--- config.mk ---
export PLATFORM = asap7
export DESIGN_NAME = conv_grp_task_sched
export DESIGN_NICKNAME = d
export VERILOG_FILES = /design/src/rtl/conv_grp_task_sched.sv
export SDC_FILE = /design/constraint.sdc
export NUM_CORES = 1
export LEC_CHECK = 0
export ABC_AREA = 1
export BUFFER_PORTS_ARGS = -buffer_cell BUFx2_ASAP7_75t_R
export CAP_MARGIN = 15
export CORE_MARGIN = 1
export CORE_UTILIZATION = 51
export CORNER = WC
export CTS_CLUSTER_DIAMETER = 40
export DETAILED_ROUTE_END_ITERATION = 8
export GPL_ROUTABILITY_DRIVEN = 0
export PLACE_DENSITY = 0.73
export SETUP_SLACK_MARGIN = 40.0
export SLEW_MARGIN = 20
export SYNTH_ARGS = -nofsm -noshare
export SYNTH_HDL_FRONTEND = slang
export SYNTH_SLANG_ARGS = --single-unit
export TNS_END_PERCENT = 30
--- constraint.sdc ---
# times in ps, capacitances in fF
create_clock -name clk -period 1220 [get_ports clk]
set_clock_uncertainty 5 [all_clocks]
set_input_delay 183 -clock clk [delete_from_list [all_inputs] [get_ports clk]]
set_output_delay 183 -clock clk [all_outputs]
set_load 0.5 [all_outputs]
--- src/rtl/conv_grp_task_sched.sv ---
// conv_grp_task_sched: layer-level task scheduler for the convolution engine.
// When a start pulse arrives, the scheduler latches the base addresses and the
// group parameters. It then issues one descriptor per group over a valid/ready
// channel and limits the number of groups in flight. A layer ends after every
// issued group has been reported complete by the packer.
//
// Handshake: task_valid and the payload are held stable from the first cycle
// valid is seen until task_ready is sampled high on a rising clk edge. A
// transfer happens on any edge where task_valid && task_ready are both high.
module conv_grp_task_sched #(
    parameter int MAX_OUTSTANDING = 2,
    parameter int ADDR_W          = 32
) (
    input  logic              clk,
    input  logic              rst,
    input  logic              start,
    input  logic              abort,
    input  logic              is_grp_conv_mode,
    input  logic [15:0]       group_n,
    input  logic [ADDR_W-1:0] ifmap_baseaddr,
    input  logic [ADDR_W-1:0] ofmap_baseaddr,
    input  logic [ADDR_W-1:0] kernal_wgt_baseaddr,
    input  logic [31:0]       data_size_foreach_group,
    input  logic [31:0]       ofmap_size_foreach_group,
    input  logic [31:0]       wgt_size_foreach_group,
    input  logic              grp_done,
    output logic              task_valid,
    input  logic              task_ready,
    output logic [15:0]       task_grp_id,
    output logic [ADDR_W-1:0] task_ifmap_addr,
    output logic [ADDR_W-1:0] task_ofmap_addr,
    output logic [ADDR_W-1:0] task_wgt_addr,
    output logic              task_last,
    output logic              en_mac_array,
    output logic              en_packer,
    output logic              busy,
    output logic              done,
    output logic              err_spurious_done
);

    typedef enum logic [1:0] {IDLE = 2'd0, ISSUE = 2'd1, DRAIN = 2'd2, FIN = 2'd3} state_t;

    localparam logic [2:0] MAX_OUT = 3'(MAX_OUTSTANDING);

    // state_q is kept as a named enum so that checkers can bind to it directly.
    state_t            state_q;
    logic [2:0]        out_q;      // groups issued in this layer and not yet completed
    logic [2:0]        orphan_q;   // groups still in flight from an aborted layer
    logic [15:0]       grp_cnt_q;
    logic [15:0]       grp_total_q;
    logic [ADDR_W-1:0] ifm_acc_q, ofm_acc_q, wgt_acc_q;
    logic [ADDR_W-1:0] ifm_str_q, ofm_str_q, wgt_str_q;
    logic              busy_q, en_q, done_q, err_q;

    logic              grp_done_eff;
    logic              hs;
    logic              spurious;
    logic [2:0]        out_nxt;
    logic [3:0]        orphan_sum;
    logic [2:0]        orphan_sat;

    // Combinational part: the valid/transfer decision and the next outstanding count.
    // A completion pulse is first used to retire a group left over from an abort.
    always_comb begin
        grp_done_eff = grp_done && (orphan_q == 3'd0);
        task_valid   = (state_q == ISSUE) && ((out_q < MAX_OUT) || grp_done_eff);
        hs           = task_valid && task_ready;
        spurious     = grp_done_eff && !hs && (out_q == 3'd0);
        out_nxt      = out_q;
        if (hs && !grp_done_eff) begin
            out_nxt = out_q + 3'd1;
        end else if (!hs && grp_done_eff && (out_q != 3'd0)) begin
            out_nxt = out_q - 3'd1;
        end
        orphan_sum = {1'b0, orphan_q} + {1'b0, out_nxt}
                   - {3'b000, (grp_done && (orphan_q != 3'd0))};
        orphan_sat = (orphan_sum > 4'd7) ? 3'd7 : orphan_sum[2:0];
    end

    assign task_grp_id       = grp_cnt_q;
    assign task_ifmap_addr   = ifm_acc_q;
    assign task_ofmap_addr   = ofm_acc_q;
    assign task_wgt_addr     = wgt_acc_q;
    assign task_last         = (state_q == ISSUE) && (grp_cnt_q == grp_total_q);
    assign en_mac_array      = en_q;
    assign en_packer         = en_q;
    assign busy              = busy_q;
    assign done              = done_q;
    assign err_spurious_done = err_q;

    // Scheduler FSM. It also updates the counters, the address accumulators and the registered outputs.
    always_ff @(posedge clk) begin
        if (rst) begin
            state_q     <= IDLE;
            out_q       <= '0;
            orphan_q    <= '0;
            grp_cnt_q   <= '0;
            grp_total_q <= '0;
            ifm_acc_q   <= '0;
            ofm_acc_q   <= '0;
            wgt_acc_q   <= '0;
            ifm_str_q   <= '0;
            ofm_str_q   <= '0;
            wgt_str_q   <= '0;
            busy_q      <= 1'b0;
            en_q        <= 1'b0;
            done_q      <= 1'b0;
            err_q       <= 1'b0;
        end else begin
            done_q <= 1'b0;
            if (spurious) begin
                err_q <= 1'b1;
            end
            if (abort && (state_q != IDLE)) begin
                // Groups already handed downstream will still report completion.
                // They are counted here so that those late pulses are absorbed.
                state_q  <= IDLE;
                out_q    <= '0;
                orphan_q <= orphan_sat;
                busy_q   <= 1'b0;
                en_q     <= 1'b0;
            end else begin
                out_q <= out_nxt;
                if (grp_done && (orphan_q != 3'd0)) begin
                    orphan_q <= orphan_q - 3'd1;
                end
                case (state_q)
                    IDLE: begin
                        if (start && !abort) begin
                            ifm_acc_q   <= ifmap_baseaddr;
                            ofm_acc_q   <= ofmap_baseaddr;
                            wgt_acc_q   <= kernal_wgt_baseaddr;
                            ifm_str_q   <= ADDR_W'(data_size_foreach_group);
                            ofm_str_q   <= ADDR_W'(ofmap_size_foreach_group);
                            wgt_str_q   <= ADDR_W'(wgt_size_foreach_group);
                            grp_total_q <= is_grp_conv_mode ? group_n : 16'd0;
                            grp_cnt_q   <= '0;
                            out_q       <= '0;
                            busy_q      <= 1'b1;
                            en_q        <= 1'b1;
                            state_q     <= ISSUE;
                        end
                    end
                    ISSUE: begin
                        if (hs) begin
                            ifm_acc_q <= ifm_acc_q + ifm_str_q;
                            ofm_acc_q <= ofm_acc_q + ofm_str_q;
                            wgt_acc_q <= wgt_acc_q + wgt_str_q;
                            grp_cnt_q <= grp_cnt_q + 16'd1;
                            if (task_last) begin
                                state_q <= DRAIN;
                            end
                        end
                    end
                    DRAIN: begin
                        if (out_q == 3'd0) begin
                            done_q  <= 1'b1;
                            state_q <= FIN;
                        end
                    end
                    FIN: begin
                        busy_q  <= 1'b0;
                        en_q    <= 1'b0;
                        state_q <= IDLE;
                    end
                    default: state_q <= IDLE;
                endcase
            end
        end
    end

endmodule
After elaboration in Yosys (flattened, before gate mapping)
Index checks and enable logic that the tools add are counted.
Cells by class
  equal/unequal tests: 8
  add/subtract/negate cells: 9
  reductions and logical operators: 30
  magnitude comparators: 2
  mux-type cells: 28
  bitwise gates (word level): 2
Operator list (number)
  32-bit 2-to-1 mux: 6
  32-bit case mux with 2 select lines: 3
  32-bit adder: 3
  16-bit 2-to-1 mux: 3
  16-bit case mux with 2 select lines: 1
  3-bit 2-to-1 mux: 7
  16-bit by 1-bit adder with 16-bit output (second input constant): 1
  16-bit == test: 1
  1-bit logical AND: 11
  2-bit 2-to-1 mux: 4
  2-bit != test (second input constant): 4
  2-bit case mux with 4 select lines: 1
  4-bit AND reduction: 2
  2-bit nonzero test: 4
  3-bit zero test: 2
  3-bit nonzero test: 2
  3-bit by 1-bit subtractor with 3-bit output (second input constant): 2
  3-bit by 3-bit adder with 4-bit output: 1
  2-bit == test (second input constant): 2
  4-bit by 3-bit greater-than comparator with 1-bit output (second input constant): 1
  4-bit by 1-bit subtractor with 4-bit output: 1
  3-bit by 1-bit adder with 3-bit output (second input constant): 1
  1-bit zero test: 3
  3-bit by 2-bit < comparator with 1-bit output (second input constant): 1
  other kinds (10): 12
Storage, ports and cells
  bits of input ports: 215
  register bits after elaboration: 235
  logic and storage cells: 93

Logic depth before layout (Yosys ltp)
Gate-level depths: netlist of the first run.
  depth after elaboration: 15
  depth in mapped cells: 17
  gate-level depth less buffers: 17

Worst setup path before layout of the first run
No wires, ideal clock.
  path type: input to register
  start point: input port grp_done
  end point: register orphan_q[1]
  required time: 1204.1 ps
  arrival: 617.2 ps
  stages on the path: 14
  path slack: 586.9 ps
  cell sequence: INVx1 NOR2x1 OAI21x1 INVx2 NAND2x1 AOI21x1 NOR2x1 AND2x4 INVx1 AO21x1 FAx1 OR3x1 OAI21x1 AOI21x1
On the way
  word-level cells in the longest chain between the ends: 14
  elaborated cells between the ends (all ways): 18
  those cells by class: add/sub: 2; order compare: 1; mux: 4; reduce/logical: 11
RTL lines
  from (decl): RTL line 26  | input logic grp_done,
  1-bit logical AND: RTL line 65  | grp_done_eff = grp_done && (orphan_q == 3'd0);
  1-bit logical OR: RTL line 66  | task_valid = (state_q == ISSUE) && ((out_q < MAX_OUT) || grp_done_eff);
  1-bit logical AND: RTL line 66
  1-bit logical AND: RTL line 67  | hs = task_valid && task_ready;
  1-bit zero test: RTL line 72  | end else if (!hs && grp_done_eff && (out_q != 3'd0)) begin
  1-bit logical AND (2 in series): RTL line 72
  3-bit 2-to-1 mux: RTL line 72
  3-bit 2-to-1 mux: RTL line 70  | if (hs && !grp_done_eff) begin
  3-bit by 3-bit adder with 4-bit output: RTL line 75  | orphan_sum = {1'b0, orphan_q} + {1'b0, out_nxt}
  4-bit by 1-bit subtractor with 4-bit output: RTL line 76  | - {3'b000, (grp_done && (orphan_q != 3'd0))};
  4-bit by 3-bit greater-than comparator with 1-bit output: RTL line 77  | orphan_sat = (orphan_sum > 4'd7) ? 3'd7 : orphan_sum[2:0];
  3-bit 2-to-1 mux: RTL line 77
  3-bit 2-to-1 mux: RTL line 114  | if (abort && (state_q != IDLE)) begin
  to (signal assigned): RTL line 119  | orphan_q <= orphan_sat;
  to (signal assigned): RTL line 125  | orphan_q <= orphan_q - 3'd1;
  to (decl): RTL line 48  | logic [2:0] orphan_q;
Parallel ways exist; a longest one is shown, timed or not.
A chain may end at the register's enable or synchronous reset.

Worst setup path after layout of the first run
  start point: register orphan_q[1]
  end point: register ifm_acc_q[15] (netlist: task_ifmap_addr[15])
On the way
  word-level cells in the longest chain between the ends: 7
RTL lines
  3-bit zero test: RTL line 65
  1-bit logical AND: RTL line 65
  1-bit logical OR: RTL line 66
  1-bit logical AND: RTL line 66
  1-bit logical AND: RTL line 67
  2-bit != test (no line)
  4-bit AND reduction (no line)
  to (signal assigned): RTL line 130  | ifm_acc_q <= ifmap_baseaddr;
  to (signal assigned): RTL line 146  | ifm_acc_q <= ifm_acc_q + ifm_str_q;
  to (decl): RTL line 51  | logic [ADDR_W-1:0] ifm_acc_q, ofm_acc_q, wgt_acc_q;
No other way between the ends.

==> results.txt, run 1 <==
----------------------------------------------------
[Timing]
  Worst-case headroom to the max-slew limit ... 25.6%
  Count of final setup violators ... 0
  Final cycle utilization of the critical path ... 68.3%
  Measured slew at the worst slew-check pin ... 238 ps
  Post-Route Setup TNS ... 0 ps
  Max Freq ... 1200 MHz
  Unrepaired setup endpoints after global routing ... false
  Final Hold Violating Endpoints ... 0
  Final Max Slew Viols ... 0
  Clock period minus final worst setup slack ... 833 ps

[Clocking]
  CTS hold repair buffers ... 0
  CTS max path bufs ... 3
  Clock tree from TritonCTS ... done
  Clock transition at the registers of the reported paths ... 22 ps
  Clock buffer count from CTS ... 17
  Post-CTS sizing ... 0
  Post-CTS setup buffer count ... 0
  Clk Latency, worst-skew pair ... 125 ps
  CTS H-Tree Depth ... 1
  Clk Tree Root Cell ... BUFx8_ASAP7_75t_R
  TritonCTS Sinks ... 235

[Global routing]
  Total gr overflow ... 0
  Pin count of the biggest net entering global routing ... 87
  Global-route total usage across every layer ... 11.9%
  Global-route wire length before repair ... 9520 um
  Vias in the first global route ... 18901

[Finish]
  Layout Cell Area excl Fill ... 293 um2
  Share of final-layout standard cells stronger than drive strength 1 ... 39.7%
  Relative area change from synthesis to final layout ... 9.78%
  Total of fill cells in the finished design ... 2869
  Post-layout net count ... 2745
  Number of antenna cells inserted ... 0

[Critical path]
  Startpoint types ... register
  Cell seen most often among critical-path stages ... AO21x1_ASAP7_75t_R
  Highest net fanout along the worst path ... 86
  Worst Reg-to-Reg Cells ... 11
  Req. time, crit path ... 1313 ps
  Kind of capture point of the worst setup path ... register
  Data arrival time of the critical path ... 926 ps
  Max stage delay cell, worst path ... INVx6_ASAP7_75t_R
  Class of the most critical setup path ... reg2reg
  Maximum cell stage delay along the critical path ... 130 ps
  Worst-path cell chain ... NAND3x2 > OAI21x1 > NAND3x1 > AO21x1 > NOR2x1 > BUFx5 > INVx6 > BUFx3 > AO21x1 > AO21x1 > OA211x2

[Yosys]
  Distinct cells, synth ... 38
  Dominant register cell in the synthesized netlist ... DFFHQNx1_ASAP7_75t_R
  Per-instance average area after synthesis ... 0.115 um2
  Sequential element share of the synthesized area ... 25.7%
  Synthesized cell area ... 267 um2
  Synth Warn # ... 1
  Flop and latch count out of synthesis ... 235
  Top area cells in the synthesized netlist ... DFFHQNx1_ASAP7_75t_R (26%), OA21x2_ASAP7_75t_R (9.9%), AOI21x1_ASAP7_75t_R (9.6%)
  Number of cells produced by synthesis ... 2311
  Share of flip-flops with an asynchronous set or reset ... 0%
  Synthesized netlist net count ... 2530
  Area share of the largest cell type after synthesis ... 25.7%
  Biggest area consumer among synthesized cells ... DFFHQNx1_ASAP7_75t_R

[Detailed routing]
  1st-iter DRT viols ... 277
  Detail Route M3 WL ... 3120 um
  M2 Wirelength ... 2230 um
  M4 Routed Length ... 654 um
  DRC violation count after routing ... 0
  Top layer in use ... M5
  TritonRoute pass-1 iters ... 4
  Average wire per standard cell ... 2.30 um
  Antenna-violating nets left ... 0
  Vias per cell ... 7.33
  Total vias in the final route ... 19818
  Drt total wl ... 6220 um

[Place]
  Number of port buffers ... 333
  Post-DP HPWL ... 4760 um
  Area post-placement ... 285 um2

[Floorplanning]
  Die width ... 24.9 um
  I/O pin total ... 334
  Die Ht ... 24.9 um
  Rows ... 84
  DIE AREA ... 618 um2
  Area inside the core boundary ... 517 um2
  Initial Utilization ... 51.6%

[Min path]
  Hold WC Path Type ... in2reg
  Number of instances on the worst hold path ... 2

[Job]
  Max-cap viol count ... 0

[Power]
  Leak Pwr ... 3790 nW
  Power per unit of standard cell area ... 2150 nW/um2
  Largest voltage drop on the vdd net ... 0.900 mV

[Status]
  Status ... finished, final reports clean

----------------------------------------------------
per-stage QoR:
stage	cells	power, W	setup WS, ps	hold WS (ps)	utilization [%]
2_1_floorplan	2311	0.000442	587	96.0	-
6_report	2704	0.000629	387	88.3	56.6
5_1_grt	2704	0.000650	357	80.8	56.6
3_3_place_gp	2671	0.000474	364	101	55.2
4_1_cts	2700	0.000631	397	83.8	56.5
3_5_place_dp	2671	0.000477	362	104	55.2
layer usage:
metal / vias to the layer above / GRT usage [%]
M1: 7906 / -
M2: 10601 / 25.4
M3: 1097 / 25.9
M4: 214 / 3.43
M5: 0 / 2.54
M6: 0 / 0
M7: - / 0
worst paths after layout:
kind / start / to / slack [ps]
worst max-delay path: orphan_q[1] / task_ifmap_addr[15] / 387
worst min-delay path: data_size_foreach_group[27] / ifm_str_q[27] / 88
worst max register to register: orphan_q[1] / task_ifmap_addr[15] / 387
worst min register to register: wgt_str_q[31] / wgt_str_q[31] / 103
critical path, delay by kind of cell, from the launching register on:
kind | cells | cell delay [ps]
AND/OR/NAND/NOR | 3 | 120
AO/OA/AOI/OAI | 5 | 184
buffers and inverters | 3 | 328
flip-flops | 1 | 129
Yosys cell counts, types with 11 or more instances:
cell,number
AND2x2_ASAP7_75t_R,137
AND3x1_ASAP7_75t_R,31
AO21x1_ASAP7_75t_R,192
AO221x1_ASAP7_75t_R,16
AOI21x1_ASAP7_75t_R,220
BUFx2_ASAP7_75t_R,124
BUFx3_ASAP7_75t_R,16
DFFHQNx1_ASAP7_75t_R,235
INVx1_ASAP7_75t_R,320
MAJx2_ASAP7_75t_R,11
NAND2x1_ASAP7_75t_R,174
NOR2x1_ASAP7_75t_R,161
OA211x2_ASAP7_75t_R,43
OA21x2_ASAP7_75t_R,258
OAI21x1_ASAP7_75t_R,147
XNOR2x2_ASAP7_75t_R,41
XOR2x2_ASAP7_75t_R,108
registers in the layout, summed over array words and instances (netlist names):
signal	flops
grp_total_q	16
ifm_str_q	32
out_q	3
en_mac_array	1
err_spurious_done	1
done	1
task_grp_id	16
state_q	2
wgt_str_q	32
task_ofmap_addr	32
task_wgt_addr	32
ofm_str_q	32
task_ifmap_addr	32
orphan_q	3
layout make-up:
| cell class | count | area (um2) | share of cell area [%] |
|---|---|---|---|
| Sequential cell | 235 | 68.5 | 23.4 |
| Clock buffer | 26 | 6.47 | 2.21 |
| Clock inverter | 3 | 0.335 | 0.115 |
| Timing Repair Buffer | 349 | 26.4 | 9.02 |
| Tap cell | 168 | 4.90 | 1.67 |
| Multi-Input combinational cell | 1595 | 171 | 58.6 |
| Inverter | 328 | 14.7 | 5.01 |
where the power goes:
| group | total, W | switching, W | internal, W |
|---|---|---|---|
| sequential | 0.000234 | 0.0000242 | 0.000209 |
| clock | 0.000157 | 0.0000689 | 0.0000875 |
| combinational | 0.000239 | 0.000120 | 0.000116 |
| total | 0.000629 | 0.000213 | 0.000413 |
layout by cell type (no fill, tap or decap), drive strengths merged:
cell type  instances
AO21             192
XNOR2             45
OR2                2
OR3                4
AND5               4
OA211             43
AO221             16
NOR2             168
NOR3               5
AOI221             3
MAJ               11
NAND3              9
BUF              375
INV              331
FA                 4
AND2             138
XOR2             111
AOI21            220
OA21             258
DFFHQN           235
OAI21            147
NAND2            180
OR4                1
AND3              32
AOI22              2
cells by family after synthesis:
kind of cell,after synthesis,synth area share [%]
compound gates,881,35.3
xor+xnor,156,9.42
fa+ha+maj,15,0.848
buf+inv,481,10.0
flops,235,25.7
simple gates,543,18.7
Note: power is estimated with default switching activity, not from simulation.
==> inputs of run 2 (changes only) <==
--- a/config.mk
+++ b/config.mk
@@ -5,7 +5,7 @@
 export SDC_FILE = /design/constraint.sdc
 export NUM_CORES = 1
 export LEC_CHECK = 0
-export ABC_AREA = 1
+export ABC_AREA = 0
 export BUFFER_PORTS_ARGS = -buffer_cell BUFx2_ASAP7_75t_R
 export CAP_MARGIN = 15
 export CORE_MARGIN = 1
@@ -14,7 +14,7 @@
 export CTS_CLUSTER_DIAMETER = 40
 export DETAILED_ROUTE_END_ITERATION = 8
 export GPL_ROUTABILITY_DRIVEN = 0
-export PLACE_DENSITY = 0.73
+export PLACE_DENSITY = 0.74
 export SETUP_SLACK_MARGIN = 40.0
 export SLEW_MARGIN = 20
 export SYNTH_ARGS = -nofsm -noshare
==> constraint.sdc (replaced) <==
# times in ps, capacitances in fF
create_clock -name clk -period 770 [get_ports clk]
set_clock_uncertainty 5 [all_clocks]
set_input_delay 115.5 -clock clk [delete_from_list [all_inputs] [get_ports clk]]
set_output_delay 115.5 -clock clk [all_outputs]
set_load 0.5 [all_outputs]
==> run 2 against run 1 <==
Against the previous run: wire length is 5.3% lower; non-clock buffer count grew 45; cell area shrank 6.0%; critical endpoint is now task_ofmap_addr[26]; critical path type unchanged; combinational power is 12% lower; synthesized cell count fell by 12%; total power up 26%; largest power group is now sequential cells; setup slack got worse by 350 ps.
==> results.txt, run 2 <==
----------------------------------------------------
[Status]
  Status ... finished, final reports clean

[Detailed routing]
  M2 Wirelength ... 2180 um (-2.1%)
  Average wire per standard cell ... 2.48 um (+7.8%)
  Drt total wl ... 5900 um (-5.3%)
  1st-iter DRT viols ... 411 (+48%)
  Detail Route M3 WL ... 2840 um (-9.2%)
  DRC violation count after routing ... 0 (unchanged)
  Total vias in the final route ... 18745 (-5.4%)
  Vias per cell ... 7.89 (+7.6%)
  M4 Routed Length ... 630 um (-3.7%)
  Antenna-violating nets left ... 0 (unchanged)
  TritonRoute pass-1 iters ... 4 (unchanged)

[Yosys]
  Synthesized netlist net count ... 2244 (-11%)
  Sequential element share of the synthesized area ... 27.3% (+1.6 points)
  Number of cells produced by synthesis ... 2025 (-12%)
  Synth Warn # ... 1 (unchanged)
  Biggest area consumer among synthesized cells ... DFFHQNx1_ASAP7_75t_R
  Area share of the largest cell type after synthesis ... 27.3% (+1.6 points)
  Share of flip-flops with an asynchronous set or reset ... 0% (unchanged)
  Post-synth top cells ... DFFHQNx1_ASAP7_75t_R (235), BUFx2_ASAP7_75t_R (226), NAND2x1_ASAP7_75t_R (206)
  Per-instance average area after synthesis ... 0.124 um2 (+7.5%)
  Flop and latch count out of synthesis ... 235 (unchanged)
  Dominant register cell in the synthesized netlist ... DFFHQNx1_ASAP7_75t_R
  Distinct cells, synth ... 45 (+18%)
  Synthesized cell area ... 251 um2 (-5.8%)
  Leading cell type by number of instances after synthesis ... DFFHQNx1_ASAP7_75t_R
  Top area cells in the synthesized netlist ... DFFHQNx1_ASAP7_75t_R (27%), OA211x2_ASAP7_75t_R (8.4%), NAND2x1_ASAP7_75t_R (7.2%)

[Clocking]
  Clock buffer count from CTS ... 16 (-1)
  Clk Tree Root Cell ... BUFx8_ASAP7_75t_R
  CTS H-Tree Depth ... 1 (unchanged)
  Clk Latency, worst-skew pair ... 126 ps (about the same)
  Post-CTS sizing ... 0 (unchanged)
  CTS max path bufs ... 3 (unchanged)
  TritonCTS Sinks ... 235 (unchanged)
  CTS hold repair buffers ... 0 (unchanged)
  Clock tree from TritonCTS ... done
  Clock transition at the registers of the reported paths ... 27 ps (+4 ps)

[Timing]
  Worst-case headroom to the max-slew limit ... 26.5% (+0.85 points)
  Max Freq ... 1370 MHz (+14%)
  Final cycle utilization of the critical path ... 95.0% (+27 points)
  Final Worst Setup Slack ... 38.4 ps (-348 ps)
  Post-Route Setup TNS ... 0 ps (unchanged)
  Final Hold Violating Endpoints ... 0 (unchanged)
  Clock period minus final worst setup slack ... 732 ps (-102 ps)
  Final Max Slew Viols ... 0 (unchanged)
  Measured slew at the worst slew-check pin ... 235 ps (-2.72 ps)
  Count of final setup violators ... 0 (unchanged)
  Worst slack on hold paths ... 34.1 ps (-54.2 ps)
  Unrepaired setup endpoints after global routing ... true

[Power]
  Largest voltage drop on the vdd net ... 1.58 mV (+76%)
  Total net switching power ... 0.000229 W (+7.7%)
  Switching Share ... 28.8% (-5.0 points)
  Clock share of power ... 31.0% (+6.1 points)
  Int Power ... 0.000563 W (+36%)
  Leak Pwr ... 3520 nW (-7.2%)
  Power per unit of standard cell area ... 2890 nW/um2 (+35%)
  Reg power frac ... 42.7% (+5.5 points)
  Overall Power ... 0.000795 W (+26%)
  Combinational group share of total power ... 26.4% (-12 points)

[Global routing]
  Global-route wire length before repair ... 9020 um (-5.3%)
  Vias in the first global route ... 17359 (-8.2%)
  Pin count of the biggest net entering global routing ... 82 (-5.7%)
  Global-route total usage across every layer ... 11.7% (-0.12 points)
  Total gr overflow ... 0 (unchanged)

[Min path]
  Worst hold path endpoint ... ofm_str_q[27]
  Hold path startpoint ... ofmap_size_foreach_group[27]
  Hold WC Path Type ... in2reg
  Number of instances on the worst hold path ... 2 (unchanged)

[Finish]
  Total of fill cells in the finished design ... 2468 (-14%)
  Most common cell after layout, fill and taps aside ... BUFx2_ASAP7_75t_R
  Share of final-layout standard cells stronger than drive strength 1 ... 51.6% (+12 points)
  Commonest non-fill, non-tap cells in the layout ... BUFx2_ASAP7_75t_R (379), DFFHQNx1_ASAP7_75t_R (235), NAND2x1_ASAP7_75t_R (206)
  Number of antenna cells inserted ... 0 (unchanged)
  Layout Cell Area excl Fill ... 275 um2 (-6.0%)
  Post-layout net count ... 2423 (-12%)
  Relative area change from synthesis to final layout ... 9.61%

[Critical path]
  Req. time, crit path ... 868 ps (-445 ps)
  Data arrival time of the critical path ... 830 ps (-96 ps)
  Terminus of the critical flop-to-flop path ... task_ofmap_addr[26]
  Slack of the worst reg-to-reg path ... 38 ps (-348 ps)
  Highest net fanout along the worst path ... 4 (-95%)
  Startpoint types ... register
  FF-to-FF Start ... ofm_str_q[0]
  Worst Reg-to-Reg Cells ... 13 (+2)
  Class of the most critical setup path ... reg2reg
  Kind of capture point of the worst setup path ... register

[Floorplanning]
  Rows ... 81 (-3.6%)
  Die Ht ... 24.2 um (-2.7%)
  DIE AREA ... 585 um2 (-5.4%)
  Area inside the core boundary ... 484 um2 (-6.3%)
  Die width ... 24.2 um (-2.7%)
  I/O pin total ... 334 (unchanged)
  Initial Utilization ... 51.8% (+0.26 points)

[Place]
  Area post-placement ... 267 um2 (-6.4%)
  Dpl ws ... 24.8 ps (-337 ps)
  Post-DP HPWL ... 4350 um (-8.6%)
  Number of port buffers ... 333 (unchanged)

[Job]
  Max-cap viol count ... 0 (unchanged)

----------------------------------------------------
[run 2: changes by cell type after synthesis, sizes merged, moves of 50 or more]
cell / before / now
AOI211: 0 / 50
OA211: 43 / 180
AND2: 138 / 60
AOI21: 220 / 24
OA21: 258 / 95
BUF: 153 / 233
NOR2: 168 / 35
MAJ: 11 / 94
OAI21: 147 / 24
OR2: 2 / 85
AO21: 192 / 109
OR3: 4 / 73
INV: 328 / 168
[run 2: worst max path at each step]
stage / startpoint / end / slack (ps) / depth (start not counted)
floorplan: task_ofmap_addr[1] / task_ofmap_addr[26] / 53 / 13
global placement: task_ofmap_addr[1] / task_ofmap_addr[26] / 33 / 13
detailed placement: task_ofmap_addr[1] / task_ofmap_addr[26] / 25 / 13
CTS: task_ofmap_addr[0] / task_ofmap_addr[26] / 24 / 13
global route: ofm_str_q[0] / task_ofmap_addr[26] / 23 / 13
finish: ofm_str_q[0] / task_ofmap_addr[26] / 38 / 13
[run 2: metrics by stage]
step,instances,utilization (%)
CTS,2357,56.5
global route,2376,56.8
detailed placement,2328,55.1
floorplan,2025,-
finish,2376,56.8
global placement,2326,55.0
[run 2: routing by layer]
layer / GRT usage, % / share of wire (%)
M6: 0 / 0
M3: 24.3 / 48
M7: 0 / 0
M5: 2.83 / 4.2
M2: 26.5 / 37
M4: 3.45 / 11
[run 2: worst max-delay path: stages, from the launching register on]
cell	delay, ps
DFFHQNx1_ASAP7_75t_R	98
NOR2x1_ASAP7_75t_R	33
FAx1_ASAP7_75t_R	45
MAJx2_ASAP7_75t_R	60
AOI211x1_ASAP7_75t_R	36
AOI211x1_ASAP7_75t_R	43
OA211x2_ASAP7_75t_R	64
OA21x2_ASAP7_75t_R	45
OA211x2_ASAP7_75t_R	53
MAJx2_ASAP7_75t_R	45
MAJx2_ASAP7_75t_R	51
XNOR2x1_ASAP7_75t_R	41
NAND3x1_ASAP7_75t_R	28
AND5x2_ASAP7_75t_R	62
[run 2: kinds of logic (layout without fill, tap and decap cells)]
logic type	count (synthesis)	count (layout)	synth area share (%)
and+or+nand+nor	565	565	20.4
AOI/OAI and AO/OA	531	531	24.8
buffers and inverters	401	590	9.80
DFF	235	235	27.3
xor gates and xnor gates	195	195	12.5
adders and majority gates	98	98	5.24
[run 2: what timing repair did]
item,in CTS,in global routing
pin swaps,0,14
setup buffers,1,19
setup endpoints to repair,2,4
[run 2: area by class of cell]
cell class / instances / area (um2) / area share [%]
multi-input cells: 1389 / 158 / 57.4
flip-flops and latches: 235 / 68.5 / 24.9
repair buffers: 394 / 29.7 / 10.8
inverters: 168 / 7.39 / 2.69
clock buffers: 22 / 6.14 / 2.23
well taps: 162 / 4.72 / 1.72
clock inverters: 6 / 0.816 / 0.297
[run 2: power groups by stage]
stage / clock network, W / logic (W) / registers (W)
after floorplan: 0 / 0.000178 / 0.000342
after global placement: 0 / 0.000206 / 0.000348
after detailed placement: 0 / 0.000208 / 0.000348
after CTS: 0.000248 / 0.000209 / 0.000340
after global routing: 0.000257 / 0.000220 / 0.000341
final: 0.000246 / 0.000210 / 0.000339
==> inputs of run 3 (changes only) <==
--- a/config.mk
+++ b/config.mk
@@ -8,6 +8,7 @@
 export ABC_AREA = 0
 export BUFFER_PORTS_ARGS = -buffer_cell BUFx2_ASAP7_75t_R
 export CAP_MARGIN = 15
+export CORE_ASPECT_RATIO = 1.75
 export CORE_MARGIN = 1
 export CORE_UTILIZATION = 51
 export CORNER = WC
==> run 3 against run 2 <==
Against the previous run: setup slack better by 9.9 ps; global-route usage up 0.31 points; hold slack better by 5.7 ps; non-clock buffer count down 8; sequential power about the same; sequential share of layout area up 0.071 points; maximum frequency up 1.4%; core utilization down 0.62 points; die area up 0.60%; cell area down 0.29%; total power down 5.1%; register-to-register slack better by 9.9 ps.
==> results.txt, run 3 (synthesis gave the netlist of run 2 again) <==
----------------------------------------------------
[Detailed routing]
  Average wire per standard cell ... 2.48 um (+0.14%)
  Drt total wl ... 6010 um (+1.9%)
  Total vias in the final route ... 18394 (-1.9%)
  Antenna-violating nets left ... 0 (unchanged)
  DRC violation count after routing ... 0 (unchanged)
  Detail Route M3 WL ... 3040 um (+7.1%)
  M2 Wirelength ... 2120 um (-3.0%)
  M4 Routed Length ... 676 um (+7.3%)
  TritonRoute pass-1 iters ... 4 (unchanged)
  1st-iter DRT viols ... 413 (+0.49%)
  Vias per cell ... 7.61 (-3.5%)

[Critical path]
  Req. time, crit path ... 876 ps (+7 ps)
  Kind of capture point of the worst setup path ... register
  Startpoint types ... register
  Worst-path cell chain ... INVx2 > FAx1 > MAJx2 > AOI211x1 > AOI211x1 > OA211x2 > OA21x2 > OA211x2 > MAJx2 > MAJx2 > XNOR2x1 > OR4x1 > AND5x2
  Maximum cell stage delay along the critical path ... 93 ps (-6 ps)
  Max stage delay cell, worst path ... DFFHQNx1_ASAP7_75t_R
  Class of the most critical setup path ... reg2reg
  Cell seen most often among critical-path stages ... MAJx2_ASAP7_75t_R
  Highest net fanout along the worst path ... 3 (-1)
  Data arrival time of the critical path ... 827 ps (-2 ps)

[Job]
  Max-cap viol count ... 0 (unchanged)

[Finish]
  Post-Route Utilization ... 56.2% (-0.62 points)
  Number of antenna cells inserted ... 0 (unchanged)
  Commonest non-fill, non-tap cells in the layout ... BUFx2_ASAP7_75t_R (371), DFFHQNx1_ASAP7_75t_R (235), NAND2x1_ASAP7_75t_R (206)
  Post-layout net count ... 2414 (-0.37%)
  Total of fill cells in the finished design ... 2603 (+5.5%)
  Share of final-layout standard cells stronger than drive strength 1 ... 51.5% (-0.10 points)
  Relative area change from synthesis to final layout ... 9.29%
  Most common cell after layout, fill and taps aside ... BUFx2_ASAP7_75t_R

[Status]
  Status ... finished, final reports clean

[Timing]
  Max Freq ... 1390 MHz (+1.4%)
  Final Worst Setup Slack ... 48.4 ps (+9.93 ps)
  Final Max Slew Viols ... 0 (unchanged)
  Count of final setup violators ... 0 (unchanged)
  Final cycle utilization of the critical path ... 93.7% (-1.3 points)
  Post-Route Setup TNS ... 0 ps (unchanged)
  Final Hold Violating Endpoints ... 0 (unchanged)
  Measured slew at the worst slew-check pin ... 245 ps (+9.90 ps)
  Clock period minus final worst setup slack ... 722 ps (-9.93 ps)
  Unrepaired setup endpoints after global routing ... true
  Worst-case headroom to the max-slew limit ... 23.4% (-3.1 points)

[Global routing]
  Pin count of the biggest net entering global routing ... 73 (-11%)
  Total gr overflow ... 0 (unchanged)
  Vias in the first global route ... 17390 (+0.18%)
  Global-route wire length before repair ... 9110 um (+1.0%)
  Global-route total usage across every layer ... 12.1% (+0.31 points)

[Floorplanning]
  Die width ... 18.8 um (-22%)
  Rows ... 108 (+33%)
  Die Ht ... 31.3 um (+30%)
  Initial Utilization ... 51.4% (-0.42 points)
  I/O pin total ... 334 (unchanged)
  Area inside the core boundary ... 488 um2 (+0.81%)
  DIE AREA ... 588 um2 (+0.60%)

[Power]
  Power per unit of standard cell area ... 2750 nW/um2 (-4.8%)
  Largest voltage drop on the vdd net ... 1.30 mV (-18%)
  Leak Pwr ... 3470 nW (-1.3%)

[Clocking]
  TritonCTS Sinks ... 235 (unchanged)
  Clk Tree Root Cell ... BUFx8_ASAP7_75t_R
  CTS max path bufs ... 3 (unchanged)
  CTS H-Tree Depth ... 1 (unchanged)
  Clock tree from TritonCTS ... done
  Clock transition at the registers of the reported paths ... 26 ps (about the same)
  CTS hold repair buffers ... 0 (unchanged)
  Clock buffer count from CTS ... 15 (-1)
  Clk Latency, worst-skew pair ... 120 ps (-6 ps)

[Place]
  Number of port buffers ... 333 (unchanged)
  Post-DP HPWL ... 4450 um (+2.4%)
  Dpl ws ... 27.3 ps (+2.51 ps)

[Min path]
  Hold WC Path Type ... in2reg

----------------------------------------------------
[run 3: changes by cell type in the layout (fill, tap and decap cells not counted), sizes merged]
| cell | previous run | this run |
|---|---|---|
| CKINVDC | 1 | 0 |
| INV | 173 | 170 |
| BUF | 416 | 407 |
[run 3: metal layers]
layer | global-route usage [%] | part of all wire (%)
M4 | 3.57 | 11
M7 | 0 | 0
M5 | 2.44 | 2.9
M6 | 0 | 0
M3 | 26.4 | 51
M2 | 25.9 | 35
[run 3: layout make-up]
| type | instances | area, um2 | share of cell area, % |
|---|---|---|---|
| flip-flops and latches | 235 | 68.5 | 25.0 |
| clock inverters | 2 | 0.146 | 0.0531 |
| multi-input cells | 1389 | 158 | 57.6 |
| repair buffers | 386 | 29.1 | 10.6 |
| well taps | 216 | 6.30 | 2.30 |
| inverters | 168 | 7.45 | 2.72 |
| clock buffers | 21 | 4.99 | 1.82 |
[run 3: critical path: cells and delay by family, from the launching register on]
kind	cells	cell delay (ps)
and+or+nand+nor	2	104
DFF	1	93
buffers and inverters	1	27
xor gates and xnor gates	1	40
AOI/OAI and AO/OA	5	245
adders and majority gates	4	198
[run 3: final timing paths]
kind	depth (start not counted)	slack [ps]	end	startpoint
min	2	40	ifm_str_q[8]	data_size_foreach_group[8]
min reg2reg	1	93	task_wgt_addr[1]	task_wgt_addr[1]
max	13	48	task_ofmap_addr[26]	ofm_str_q[1]
max reg2reg	13	48	task_ofmap_addr[26]	ofm_str_q[1]
[run 3: repair_timing]
| item | in CTS | in global routing |
|---|---|---|
| gates resized for setup | 0 | 4 |
| setup buffers | 3 | 10 |
| pin swaps | 1 | 10 |
| endpoints found under the setup margin | 2 | 4 |
[run 3: power by group]
group	internal, W	total (W)	switching [W]
Clock	0.000105	0.000206	0.000101
Sequential	0.000310	0.000339	0.0000284
Combinational	0.000117	0.000210	0.0000899
[run 3: metrics by stage]
step                power (W)  hold WS (ps)  instances  instance area (um2)
finish               0.000755          39.8       2417                  274
global route         0.000778          31.1       2417                  274
CTS                  0.000757          35.0       2407                  274
detailed placement   0.000556          86.9       2381                  268
global placement     0.000554          85.7       2381                  268
floorplan            0.000521          82.8       2025                  251
